<file path="src/rtl/mem_port_arbiter_pkg.sv">
// ---------------------------------------------------------------------------
// mem_port_arbiter_pkg
// Shared types and constants for the unified memory port arbiter.
//   state_t       : arbiter sequencing states (IDLE, BUSY, DONE)
//   REQ_CPU/LDR   : requester indices (0 = CPU control path, 1 = loader/debug)
//   CNT_W         : latency counter width, covers MEM_LAT up to 15
// ---------------------------------------------------------------------------
package mem_port_arbiter_pkg;

   localparam int unsigned CNT_W = 4;

   typedef enum logic [1:0] {
      IDLE = 2'd0,
      BUSY = 2'd1,
      DONE = 2'd2
   } state_t;

   localparam logic REQ_CPU = 1'b0;
   localparam logic REQ_LDR = 1'b1;

   // One-hot grant/done vector for a requester index.
   function automatic logic [1:0] onehot2(input logic idx);
      return idx ? 2'b10 : 2'b01;
   endfunction

   // Counter value of the final BUSY cycle for a given access latency.
   function automatic logic [CNT_W-1:0] last_count(input int unsigned lat);
      return CNT_W'(lat - 1);
   endfunction

endpackage

</file>
<file path="src/rtl/mem_port_arbiter_if.sv">
// ---------------------------------------------------------------------------
// mem_port_arbiter_if
// Bundles the requester handshake and the memory-side bus of the arbiter.
//   slave  : arbiter view (requests and mem_rdata in; grants, data, mem_* out)
//   master : requester/memory view (the opposite directions)
// Parameters: ADDR_W, DATA_W.
// ---------------------------------------------------------------------------
interface mem_port_arbiter_if #(
   parameter int unsigned ADDR_W = 32,
   parameter int unsigned DATA_W = 32
);
   logic [1:0]        req;
   logic [1:0]        we;
   logic [ADDR_W-1:0] addr0;
   logic [ADDR_W-1:0] addr1;
   logic [DATA_W-1:0] wdata0;
   logic [DATA_W-1:0] wdata1;
   logic [1:0]        gnt;
   logic [1:0]        done;
   logic [DATA_W-1:0] rdata;
   logic              cpu_stall;
   logic              mem_en;
   logic              mem_we;
   logic [ADDR_W-1:0] mem_addr;
   logic [DATA_W-1:0] mem_wdata;
   logic [DATA_W-1:0] mem_rdata;

   modport slave (
      input  req, we, addr0, addr1, wdata0, wdata1, mem_rdata,
      output gnt, done, rdata, cpu_stall, mem_en, mem_we, mem_addr, mem_wdata
   );

   modport master (
      output req, we, addr0, addr1, wdata0, wdata1, mem_rdata,
      input  gnt, done, rdata, cpu_stall, mem_en, mem_we, mem_addr, mem_wdata
   );

endinterface

</file>
<file path="src/rtl/mem_port_arbiter_lat_counter.sv">
// ---------------------------------------------------------------------------
// lat_counter
// Counts the cycles of one memory access and flags its final cycle.
//   clk, Reset : clock, asynchronous active-high reset
//   clear      : force count to zero (held while the arbiter is idle)
//   enable     : advance the count by one
//   tc_c       : combinational terminal count, high when count == MEM_LAT-1
// Parameter: MEM_LAT (1..15).
// ---------------------------------------------------------------------------
module lat_counter
   import mem_port_arbiter_pkg::*;
#(
   parameter int unsigned MEM_LAT = 2
) (
   input  logic clk,
   input  logic Reset,
   input  logic clear,
   input  logic enable,
   output logic tc_c
);

   logic [CNT_W-1:0] cnt;

   // Access cycle counter.
   always_ff @(posedge clk or posedge Reset) begin
      if (Reset) begin
         cnt <= '0;
      end else if (clear) begin
         cnt <= '0;
      end else if (enable) begin
         cnt <= cnt + CNT_W'(1);
      end
   end

   assign tc_c = (cnt == last_count(MEM_LAT));

endmodule

</file>
<file path="src/rtl/mem_port_arbiter.sv">
// ---------------------------------------------------------------------------
// mem_port_arbiter
// Shares the single unified memory port of the multicycle CPU between the
// CPU control path (requester 0) and the loader/debug port (requester 1).
// Each access runs IDLE -> BUSY (MEM_LAT cycles) -> DONE (one-cycle done).
//   clk, Reset      : clock, asynchronous active-high reset
//   bus.req/we      : per-requester request and write enable
//   bus.addr*/wdata*: per-requester address and write data
//   bus.gnt/done    : one-hot owner and one-cycle completion pulse
//   bus.rdata       : read data, valid while done is high
//   bus.cpu_stall   : req[0] & ~done[0], combinational
//   bus.mem_*       : memory enable, write enable, address, write/read data
// Parameters: ADDR_W, DATA_W, MEM_LAT (1..15).
// Build option: ARB_FIXED_PRI_EN gives requester 0 absolute priority on a
// tie; without it ties are resolved round-robin.
// ---------------------------------------------------------------------------
module mem_port_arbiter
   import mem_port_arbiter_pkg::*;
#(
   parameter int unsigned ADDR_W  = 32,
   parameter int unsigned DATA_W  = 32,
   parameter int unsigned MEM_LAT = 2
) (
   input  logic              clk,
   input  logic              Reset,
   mem_port_arbiter_if.slave bus
);

   state_t            state;
   logic [1:0]        gnt_q;
   logic [1:0]        done_q;
   logic [DATA_W-1:0] rdata_q;
   logic              mem_en_q;
   logic              mem_we_q;
   logic [ADDR_W-1:0] mem_addr_q;
   logic [DATA_W-1:0] mem_wdata_q;
   logic              owner_we;
   logic              winner_c;
   logic              tc_c;

`ifdef ARB_FIXED_PRI_EN
   // CPU wins any tie.
   assign winner_c = bus.req[REQ_CPU] ? REQ_CPU : REQ_LDR;
`else
   logic last_gnt;

   // Sole requester wins; on a tie the one not served last wins.
   always_comb begin
      winner_c = REQ_CPU;
      if (bus.req == 2'b11) begin
         winner_c = ~last_gnt;
      end else if (bus.req[REQ_LDR]) begin
         winner_c = REQ_LDR;
      end
   end

   // Reset to the loader so the CPU takes the first tie.
   always_ff @(posedge clk or posedge Reset) begin
      if (Reset) begin
         last_gnt <= REQ_LDR;
      end else if ((state == IDLE) && (|bus.req)) begin
         last_gnt <= winner_c;
      end
   end
`endif

   lat_counter #(
      .MEM_LAT (MEM_LAT)
   ) u_lat_counter (
      .clk    (clk),
      .Reset  (Reset),
      .clear  (state == IDLE),
      .enable (state == BUSY),
      .tc_c   (tc_c)
   );

   // Access sequencer; every port-facing output is a register here.
   always_ff @(posedge clk or posedge Reset) begin
      if (Reset) begin
         state       <= IDLE;
         gnt_q       <= '0;
         done_q      <= '0;
         rdata_q     <= '0;
         mem_en_q    <= 1'b0;
         mem_we_q    <= 1'b0;
         mem_addr_q  <= '0;
         mem_wdata_q <= '0;
         owner_we    <= 1'b0;
      end else begin
         case (state)
            IDLE: begin
               if (|bus.req) begin
                  state       <= BUSY;
                  gnt_q       <= onehot2(winner_c);
                  mem_en_q    <= 1'b1;
                  mem_we_q    <= bus.we[winner_c];
                  owner_we    <= bus.we[winner_c];
                  mem_addr_q  <= (winner_c == REQ_LDR) ? bus.addr1 : bus.addr0;
                  mem_wdata_q <= (winner_c == REQ_LDR) ? bus.wdata1 : bus.wdata0;
               end
            end
            BUSY: begin
               // mem_rdata is valid in the final BUSY cycle only.
               if (tc_c) begin
                  state    <= DONE;
                  mem_en_q <= 1'b0;
                  mem_we_q <= 1'b0;
                  done_q   <= gnt_q;
                  if (!owner_we) begin
                     rdata_q <= bus.mem_rdata;
                  end
               end
            end
            DONE: begin
               state  <= IDLE;
               gnt_q  <= '0;
               done_q <= '0;
            end
            default: begin
               state    <= IDLE;
               gnt_q    <= '0;
               done_q   <= '0;
               mem_en_q <= 1'b0;
               mem_we_q <= 1'b0;
            end
         endcase
      end
   end

   assign bus.gnt       = gnt_q;
   assign bus.done      = done_q;
   assign bus.rdata     = rdata_q;
   assign bus.mem_en    = mem_en_q;
   assign bus.mem_we    = mem_we_q;
   assign bus.mem_addr  = mem_addr_q;
   assign bus.mem_wdata = mem_wdata_q;
   assign bus.cpu_stall = bus.req[REQ_CPU] & ~done_q[REQ_CPU];

endmodule

</file>
<file path="src/flat_wrapper.sv">
// flat-port wrapper written by rule: the top's interface ports become plain ports
module mem_port_arbiter_flat import mem_port_arbiter_pkg::*;
#(
   parameter int unsigned ADDR_W  = 32,
   parameter int unsigned DATA_W  = 32,
   parameter int unsigned MEM_LAT = 2
)
  (clk, Reset, bus_req, bus_we, bus_addr0, bus_addr1, bus_wdata0, bus_wdata1, bus_mem_rdata, bus_gnt, bus_done, bus_rdata, bus_cpu_stall, bus_mem_en, bus_mem_we, bus_mem_addr, bus_mem_wdata);
  mem_port_arbiter_if #(.ADDR_W(ADDR_W), .DATA_W(DATA_W)) bus_i ();
  input  logic clk;
  input  logic Reset;
  input wire logic [$bits(bus_i.req)-1:0] bus_req;
  input wire logic [$bits(bus_i.we)-1:0] bus_we;
  input wire logic [$bits(bus_i.addr0)-1:0] bus_addr0;
  input wire logic [$bits(bus_i.addr1)-1:0] bus_addr1;
  input wire logic [$bits(bus_i.wdata0)-1:0] bus_wdata0;
  input wire logic [$bits(bus_i.wdata1)-1:0] bus_wdata1;
  input wire logic [$bits(bus_i.mem_rdata)-1:0] bus_mem_rdata;
  output wire logic [$bits(bus_i.gnt)-1:0] bus_gnt;
  output wire logic [$bits(bus_i.done)-1:0] bus_done;
  output wire logic [$bits(bus_i.rdata)-1:0] bus_rdata;
  output wire logic [$bits(bus_i.cpu_stall)-1:0] bus_cpu_stall;
  output wire logic [$bits(bus_i.mem_en)-1:0] bus_mem_en;
  output wire logic [$bits(bus_i.mem_we)-1:0] bus_mem_we;
  output wire logic [$bits(bus_i.mem_addr)-1:0] bus_mem_addr;
  output wire logic [$bits(bus_i.mem_wdata)-1:0] bus_mem_wdata;
  assign bus_i.req = bus_req;
  assign bus_i.we = bus_we;
  assign bus_i.addr0 = bus_addr0;
  assign bus_i.addr1 = bus_addr1;
  assign bus_i.wdata0 = bus_wdata0;
  assign bus_i.wdata1 = bus_wdata1;
  assign bus_i.mem_rdata = bus_mem_rdata;
  assign bus_gnt = bus_i.gnt;
  assign bus_done = bus_i.done;
  assign bus_rdata = bus_i.rdata;
  assign bus_cpu_stall = bus_i.cpu_stall;
  assign bus_mem_en = bus_i.mem_en;
  assign bus_mem_we = bus_i.mem_we;
  assign bus_mem_addr = bus_i.mem_addr;
  assign bus_mem_wdata = bus_i.mem_wdata;
  mem_port_arbiter #(.ADDR_W(ADDR_W), .DATA_W(DATA_W), .MEM_LAT(MEM_LAT)) u_core (.clk(clk), .Reset(Reset), .bus(bus_i));
endmodule
</file>
<file path="config.mk">
export PLATFORM = ihp-sg13g2
export DESIGN_NAME = mem_port_arbiter_flat
export DESIGN_NICKNAME = d
export VERILOG_FILES = /design/src/rtl/mem_port_arbiter_pkg.sv /design/src/rtl/mem_port_arbiter_if.sv /design/src/rtl/mem_port_arbiter_lat_counter.sv /design/src/rtl/mem_port_arbiter.sv /design/src/flat_wrapper.sv
export SDC_FILE = /design/constraint.sdc
export NUM_CORES = 1
export LEC_CHECK = 0
export BUFFER_PORTS_ARGS = -buffer_cell sg13g2_buf_2
export CAP_MARGIN = 20
export CORE_ASPECT_RATIO = 1.75
export CORE_MARGIN = 20
export CORE_UTILIZATION = 50
export CTS_BUF_LIST = sg13g2_buf_2 sg13g2_buf_4 sg13g2_buf_8
export CTS_CLUSTER_SIZE = 7
export DETAILED_ROUTE_END_ITERATION = 12
export PLACE_DENSITY = 0.83
export SLEW_MARGIN = 20
export SYNTH_ARGS = -nofsm -noshare
export SYNTH_HDL_FRONTEND = slang
export SYNTH_HIERARCHICAL = 1
export SYNTH_SLANG_ARGS = --single-unit
export TNS_END_PERCENT = 10
</file>
<file path="constraint.sdc">
create_clock -name clk -period 2.9 [get_ports clk]
set_clock_uncertainty 0.2 [all_clocks]
set_input_delay 0.145 -clock clk [delete_from_list [all_inputs] [get_ports clk]]
set_output_delay 0.145 -clock clk [all_outputs]
set_load 0.05 [all_outputs]
</file>
* After elaboration in Yosys (flattened, before gate mapping)
Index checks and enable logic that the tools add are counted.
Operators by class: add/sub/neg operators 1, $lt $le $gt $ge 1, equality and inequality tests 6, multiplexer cells 21, bitwise logic cells 7, reductions and logical operators 10
Operators by type and width (number):
- $mux W32 | 2
- $pmux W2 S2 | 3
- $mux W2 | 5
- $mux W4 | 2
- $reduce_and A2 Y1 | 4
- $mux W1 | 7
- $not A1 Y1 | 6
- $pmux W1 S3 | 2
- $reduce_and A3 Y1 | 2
- $add A4 B1 Y4 const B | 1
- $eq A2 B2 Y1 const B | 2
- $eq A4 B1 Y1 const B | 1
- $ne A2 B1 Y1 const B | 2
- $eq A2 B1 Y1 const B | 1
- $logic_not A2 Y1 | 1
- $lt A1 B2 Y1 const B | 1
- $reduce_bool A2 Y1 | 1
- $reduce_or A2 Y1 | 1
- $and A1 B1 Y1 | 1
- $logic_and A1 B1 Y1 | 1
Word-level totals: flip-flop bits (word level) 110, bits of input ports 166, output and inout port bits 103, logic and storage cells 57

* Longest topological paths before layout
Gate-level depths: netlist (run 1).
depth after elaboration 6, depth in mapped cells 8

* By module
The synthesis (run 1) kept the hierarchy.
By module, submodules not included:
- mem_port_arbiter | instances 1, cells each 504, area an instance 9774.1 µm²
- lat_counter | instances 1, cells each 18, area an instance 332.0 µm²

* Worst setup path before layout (run 1)
Ideal clock, no wire load.
path kind register to register, start point register u_core.u_lat_counter.cnt[0], end point register u_core.rdata_q[0] (netlist: u_core/bus.rdata[0]), setup time 123 ps, arrival 1024 ps, slack 1553 ps, cell stages (with the launch flop) 8, path buffers 3, clock period less this slack 1347 ps, cell sequence dfrbpq_1 > inv_1 > nor4_1 > buf_8 > and3_1 > buf_8 > buf_16 > mux2_1
On the way: longest elaborated chain between the ends 2
RTL lines:
- start: declaration | line mem_port_arbiter_lat_counter.sv:22 | logic [CNT_W-1:0] cnt;
- start signal: assignment | line mem_port_arbiter_lat_counter.sv:31 | cnt <= cnt + CNT_W'(1);
- $eq A4 B1 Y1 | line mem_port_arbiter_lat_counter.sv:35 | assign tc_c = (cnt == last_count(MEM_LAT));
- net u_core.tc_c | line mem_port_arbiter.sv:39 | logic tc_c;
- $reduce_and A3 Y1 (no line)
- end signal: assignment | line mem_port_arbiter.sv:110 | rdata_q <= bus.mem_rdata;
- end: declaration | line mem_port_arbiter.sv:32 | logic [DATA_W-1:0] rdata_q;
The timed path passes the listed nets, and every way through them passes these cells. A chain may end at the register's enable or synchronous reset.

* Worst setup path after layout (run 1)
start point register u_core.state[1], end point register u_core.mem_addr_q[7] (netlist: u_core/bus.mem_addr[7])
On the way: longest elaborated chain between the ends 2
RTL lines:
- start: declaration | line mem_port_arbiter.sv:29 | state_t state;
- start signal: assignment | line mem_port_arbiter.sv:80 | state <= IDLE;
- start signal: assignment | line mem_port_arbiter.sv:93 | state <= BUSY;
- start signal: assignment | line mem_port_arbiter.sv:105 | state <= DONE;
- $logic_not A2 Y1 | line mem_port_arbiter.sv:90 | case (state)
- $reduce_and A2 Y1 (no line)
- end signal: assignment | line mem_port_arbiter.sv:98 | mem_addr_q <= (winner_c == REQ_LDR) ? bus.addr1 : bus.addr0;
- end: declaration | line mem_port_arbiter.sv:35 | logic [ADDR_W-1:0] mem_addr_q;
No other way between the ends.

==> results of run 1 <==
cell families (layout without fill, tap and decap cells):
logic type	after synthesis	count (layout)	share of synthesized area
XOR/XNOR	4	4	0.005745
buffers and inverters	72	562	0.1061
multiplexers	32	32	0.05781
AO/OA/AOI/OAI	72	72	0.06552
flip-flops	110	110	0.5332
AND/OR/NAND/NOR	232	232	0.2316
flip-flops by register name, indices dropped and copies added, names as in the netlist:
signal and flops:
u_core/bus.rdata 32, u_core/bus.gnt 2, u_core/owner_we 1, u_core/bus.mem_wdata 32
u_core/bus.done 2, u_core/last_gnt 1, u_core/bus.mem_addr 32, u_core/bus.mem_en 1
u_core/bus.mem_we 1, u_core/u_lat_counter/cnt 4, u_core/state 2
worst paths after layout:
kind                                               start                                       to  slack [ps]  cells past startpoint
min in group clk                               bus_we[0]            u_core/bus.mem_we$_DFFE_PP0P_          50                      3
max in group asynchronous                          Reset       u_core/bus.mem_addr[4]$_DFFE_PP0P_        1580                      5
min                                                Reset  u_core/u_lat_counter/cnt[2]$_DFFE_PP0P_          20                      2
max reg2reg                  u_core/state[1]$_DFFE_PP0P_       u_core/bus.mem_addr[7]$_DFFE_PP0P_         380                      9
max                          u_core/state[1]$_DFFE_PP0P_       u_core/bus.mem_addr[7]$_DFFE_PP0P_         380                      9
min reg2reg                u_core/bus.mem_en$_DFFE_PP0P_            u_core/bus.mem_en$_DFFE_PP0P_         100                      2
stage by stage:
step	utilization	worst slack, ps	hold slack, ps	cells	total power, uW
after floorplan	-	525.3	63.42	522	5811
after CTS	0.7751	606.6	10.63	1012	7974
after detailed placement	0.6192	915.5	81.04	829	6481
final	0.7751	377.4	24.72	1012	8153
after global placement	0.6192	1001	77.21	829	6380
after global routing	0.7751	304.6	22.67	1012	8445
power groups by stage:
stage                     combinational, uW  sequential [uW]  clock (uW)
after floorplan                        1430             4380           0
after global placement                 3040             3340           0
after detailed placement               3120             3360           0
after CTS                              3840             3340         788
after global routing                   4200             3410         838
final                                  4000             3370         784
cells in the final DEF, fill, tap and decap left out, types with 3 or more instances in the layout:
cell	n
dlygate4sd3_1	164
nand2b_1	4
inv_1	7
dfrbpq_1	110
nand3_1	68
nand2_1	9
buf_2	270
nor2b_1	3
o21ai_1	66
buf_8	17
a21oi_1	3
buf_1	103
mux2_1	30
nand4_1	129
nor2_1	7
xor2_1	3
layer usage:
metal	vias up	routed length [um]	track usage
Metal5	-	75	0
Metal4	18	4990	0.03198
Metal3	669	14120	0.1882
Metal2	3245	16710	0.3764
Metal1	3043	-	-
cell type report:
| type | count | area, sq um | share of cell area |
|---|---|---|---|
| clock buffers | 17 | 401.0 | 0.02610 |
| inverters | 6 | 45.36 | 0.002952 |
| flip-flops and latches | 110 | 5389 | 0.3507 |
| repair buffers | 537 | 5875 | 0.3823 |
| clock inverters | 2 | 10.89 | 0.0007085 |
| multi-input cells | 340 | 3645 | 0.2372 |
critical path: cells and delay by family, from the launching register on:
kind                   cells  cell delay [ps]
buffers and inverters      6             1510
AOI/OAI and AO/OA          1              150
DFF                        1              270
and+or+nand+nor            2              280
==> key figures, run 1 <==
Setup path
  • Critical path required time: 2820 ps
  • Cell breakdown of the critical path: or2_2 -> buf_1 -> buf_1 -> buf_1 -> buf_1 -> buf_1 -> o21ai_1 -> nand3_1 -> dlygate4sd3_1
  • Kind of critical path: flip-flop to flip-flop
  • Max Fanout on Critical Path: 8
  • Worst EP arrival: between 2000 and 2500 ps
  • Slowest-stage cell, CP: dlygate4sd3_1
  • Slowest cell delay on critical path: 380 ps
  • CP Launch Type: flip-flop
  • Worst path most repeated cell: buf_1
  • Crit. End Element: flip-flop

Power
  • Sw frac: 0.3707
  • Seq pwr share: 0.413
  • Leakage power: about 0.45 uW
  • Clock power frac: 0.096
  • PD cells: approximately 530 mW/mm^2
  • NetSw: about 3000 uW
  • Peak VDD IR: between 6 and 7 mV
  • Combinational power share: 0.490
  • Internal power: 5131 uW

STA
  • Count of endpoints failing setup in the final report: 0
  • Final Cycle Share: 0.8699
  • Slew @ Worst Pin: approximately 280 ps
  • Max Clock Freq: between 300 and 400 MHz
  • Setup TNS: 0 ps
  • RSZ-0062 raised after global routing: false
  • Max-fanout violation count: 1
  • Final hold vios: 0
  • Fin crit period: 2523 ps
  • Slew Viols, Final: 0
  • Rel. slew slack: 0.8864

Clock tree
  • CTS max path bufs: 2
  • Clock slew at reported path FFs: around 30 ps
  • Setup bufs post-CTS: 0
  • Hold-fix buffers at CTS: roughly 160
  • TritonCTS clock tree: done
  • CTS resizes: 0
  • H-Tree Level Count: 4
  • Clock Tree Root: buf_8
  • Worst skew pair latency: 230 ps
  • CTS Sinks: 110
  • CTS Buf Count: 17

Outcome
  • Failing checks: fanout limit
  • Outcome: complete, but fails checks

Routing
  • DRT Pass-1 Iters: 5
  • Drt via density: 6.892
  • Via count: around 7,000
  • Iteration-0 DRC Markers: slightly above 700
  • DR WL/cell: approximately 35 um
  • DRC Markers: 0
  • Final ANT Viol Nets: 0
  • WL final: 35,890 um

Die
  • Die width: between 100 and 150 um
  • Tapcells: 0
  • Core area: around 0.020 sq mm
  • Die area: 0.03363 sq mm
  • Row Count: 49
  • Die height: approximately 230 um
  • Initial Util: 0.5097
  • Number of top-level pins: roughly 270

Placed design
  • Placed instance area: 0.01228 sq mm
  • Port Buffers: 268
  • DP HPWL: between 20,000 and 25,000 um
  • GPL Wtd Cong: 0.6363

Layout
  • Post-route cell area: 0.01537 sq mm
  • Share of post-route cells with drive strength above 1: 0.2895
  • Number of diodes: 0
  • Synth-to-layout area growth: 52.05%
  • Nets: between 1,000 and 1,500
  • Fillers: slightly below 700

GRT
  • Vias in the first global route: approximately 6,600
  • Initial antenna violation count: 0
  • Total track usage: 0.1423
  • Gr ovfl total: 0
  • First-pass GRT wire length: roughly 52,000 um
  • Largest net degree at the start of global routing: 17

Flow run
  • Max-Cap Viols: 0

Yosys
  • Area contributors post-synth: dfrbpq_1 53%, nand4_1 14%, nand3_1 6.1%
  • Post-synthesis cell count: around 520
  • Yosys top cell area share: 0.5332
  • Synth Register Bits: 110
  • Ys flop type: dfrbpq_1
  • Most frequent cells after synthesis: 129 x nand4_1, 110 x dfrbpq_1, 68 x nand3_1, 66 x o21ai_1, 30 x mux2_1
  • Leading area contributor after synthesis: dfrbpq_1
  • Synth Warn #: 5
  • Synth Area per Inst: 19.36 sq um
  • Synth Cell Area: 0.01011 sq mm
  • Count leader, synth: nand4_1
  • Syn Nets: between 600 and 700
  • Sequential area share after synthesis: 0.5332
  • Yosys cell types: 31

Min path
  • Worst min path class: primary input to asynchronous set/reset pin
No activity file was read; power rests on OpenSTA's default activity.
==> inputs of run 2 (changes only) <==
HOLD_SLACK_MARGIN = 0.05   (was unset)
==> run 2 against run 1 <==
  * The run still ends with fanout limit unresolved
  * Global-route usage increased by 0.066 points
  * Sequential power about the same
  * Routed wire length increased by 0.67%
  * Critical endpoint unchanged
  * Largest cell class unchanged
==> key figures, run 2 (same netlist as run 1, synthesis figures left out) <==
Outcome
  • Outcome: complete, but fails checks
  • Failing checks: fanout limit

STA
  • Count of endpoints failing setup in the final report: 0 (unchanged)
  • Final worst slack: 392.6 ps (+15.22 ps)
  • Slew Viols, Final: 0 (unchanged)
  • RSZ-0062 raised after global routing: false
  • Rel. slew slack: 0.8866 (about the same)
  • Slew @ Worst Pin: 284.4 ps (-0.5226 ps)
  • Setup TNS: 0 ps (unchanged)
  • Final hold vios: 0 (unchanged)
  • Max Clock Freq: 398.8 MHz (+0.61%)
  • Hold WS: 87.40 ps (+62.68 ps)
  • Max-fanout violation count: 1 (unchanged)
  • Fin crit period: 2507 ps (-15.22 ps)
  • Final Cycle Share: 0.8646 (-0.005249)

Die
  • Tapcells: 0 (unchanged)
  • Number of top-level pins: 269 (unchanged)
  • Core area: 0.01983 sq mm (unchanged)
  • Row Count: 49 (unchanged)
  • Die height: 228.1 um (unchanged)
  • Die area: 0.03363 sq mm (unchanged)
  • Initial Util: 0.5097 (unchanged)
  • Die width: 147.5 um (unchanged)

Setup path
  • Slowest cell delay on critical path: 380 ps (about the same)
  • Worst Path Buf+Inv: 6 (unchanged)
  • Worst EP arrival: 2430 ps (about the same)
  • Critical path required time: 2820 ps (about the same)
  • Slowest-stage cell, CP: dlygate4sd3_1
  • Worst path most repeated cell: buf_1
  • Crit. End Element: flip-flop
  • Kind of critical path: flip-flop to flip-flop
  • Max Fanout on Critical Path: 8 (unchanged)
  • Cell breakdown of the critical path: or2_2 -> buf_1 -> buf_1 -> buf_1 -> buf_1 -> buf_1 -> o21ai_1 -> nand3_1 -> dlygate4sd3_1
  • CP Launch Type: flip-flop
  • Largest delay contributor family on the critical path: buffers and inverters

Placed design
  • DP HPWL: 24,030 um (unchanged)
  • Port Buffers: 268 (unchanged)
  • Placed cells: 829 (unchanged)
  • DP Worst Slack: 915.5 ps (unchanged)
  • GPL Wtd Cong: 0.6363 (unchanged)

Clock tree
  • CTS Buf Count: 17 (unchanged)
  • TritonCTS clock tree: done
  • H-Tree Level Count: 4 (unchanged)
  • Clock slew at reported path FFs: 30 ps (about the same)
  • Worst skew pair latency: 230 ps (about the same)
  • Setup bufs post-CTS: 0 (unchanged)
  • Hold-fix buffers at CTS: 168 (+2.4%)
  • CTS max path bufs: 2 (unchanged)
  • Clock Tree Root: buf_8
  • CTS resizes: 0 (unchanged)
  • CTS Sinks: 110 (unchanged)

Power
  • Peak VDD IR: 6.422 mV (+0.57%)
  • PD cells: 530.2 mW/mm^2 (about the same)
  • Leakage power: 0.4475 uW (-0.70%)

Routing
  • DR WL/cell: 35.56 um (+0.27%)
  • Via count: 6,956 (-0.27%)
  • Metal2 wire length: 17,230 um (+3.1%)
  • Top Metal Used: Metal5
  • Metal3 WL: 14,190 um (+0.50%)
  • Drt via density: 6.846 (-0.67%)
  • DRC Markers: 0 (unchanged)
  • WL final: 36,130 um (+0.67%)
  • Metal4 WL: 4705 um (-5.7%)
  • DRT Pass-1 Iters: 5 (unchanged)
  • Final ANT Viol Nets: 0 (unchanged)
  • Iteration-0 DRC Markers: 723 (-0.14%)

Layout
  • Nets: 1,182 (+0.34%)
  • Final core occ: 0.7783 (+0.003294)
  • Most frequent cells in the layout: 270 x buf_2, 168 x dlygate4sd3_1, 129 x nand4_1, 110 x dfrbpq_1, 103 x buf_1
  • Finished Layout Cells: 1,016 (+0.40%)
  • Number of diodes: 0 (unchanged)
  • Fillers: 676 (-0.15%)
  • Commonest non-fill, non-tap cell in the layout: buf_2
  • Share of post-route cells with drive strength above 1: 0.2884 (-0.001140)
  • Synth-to-layout area growth: 52.69%

GRT
  • Initial antenna violation count: 0 (unchanged)
  • First-pass GRT wire length: 52,210 um (+0.28%)
  • Gr ovfl total: 0 (unchanged)
  • Vias in the first global route: 6,652 (+0.26%)
  • Largest net degree at the start of global routing: 17 (unchanged)
  • Total track usage: 0.1430 (+0.0006580)

Flow run
  • Max-Cap Viols: 0 (unchanged)

Min path
  • Worst min path class: flip-flop to flip-flop
[run 2: path summary, 6_finish.rpt]
path / to / slack [ps] / start / cells past startpoint
min in group asynchronous: u_core/u_lat_counter/cnt[2]$_DFFE_PP0P_ / 400 / Reset / 3
min reg2reg: u_core/bus.mem_en$_DFFE_PP0P_ / 90 / u_core/bus.mem_en$_DFFE_PP0P_ / 2
max in group asynchronous: u_core/bus.mem_addr[4]$_DFFE_PP0P_ / 1210 / Reset / 6
min: u_core/bus.mem_en$_DFFE_PP0P_ / 90 / u_core/bus.mem_en$_DFFE_PP0P_ / 2
max: u_core/bus.mem_addr[7]$_DFFE_PP0P_ / 390 / u_core/state[1]$_DFFE_PP0P_ / 9
max reg2reg: u_core/bus.mem_addr[7]$_DFFE_PP0P_ / 390 / u_core/state[1]$_DFFE_PP0P_ / 9
[run 2: power by group]
group / internal [uW] / total (uW) / switching, uW
clock network: 430 / 791 / 361
registers: 3060 / 3370 / 304
logic: 1650 / 4020 / 2370
[run 2: metal layers]
layer   track usage  vias to the layer above
Metal1            -                     3058
Metal2       0.3807                     3266
Metal3       0.1869                      630
Metal4      0.03253                        2
Metal5            0                        -
[run 2: final cells by class]
class	instances	area, sq um	share of cell area
Clock buffer	17	401.0	0.02598
Clock inverter	2	10.89	0.0007055
Inverter	6	45.36	0.002939
Multi-Input combinational cell	340	3645	0.2362
Timing Repair Buffer	541	5940	0.3849
Sequential cell	110	5389	0.3492
[run 2: stage by stage]
step                power (uW)  cell area (sq um)
floorplan                 5811              10110
global placement          6380              12280
detailed placement        6481              12280
CTS                       7986              15430
global route              8459              15430
finish                    8181              15430
[run 2: worst reg2reg max path: cells and delay by family (launching register included)]
family,cells,stage delay (ps)
flip-flops,1,260
buffers and inverters,6,1500
AO/OA/AOI/OAI,1,150
AND/OR/NAND/NOR,2,280
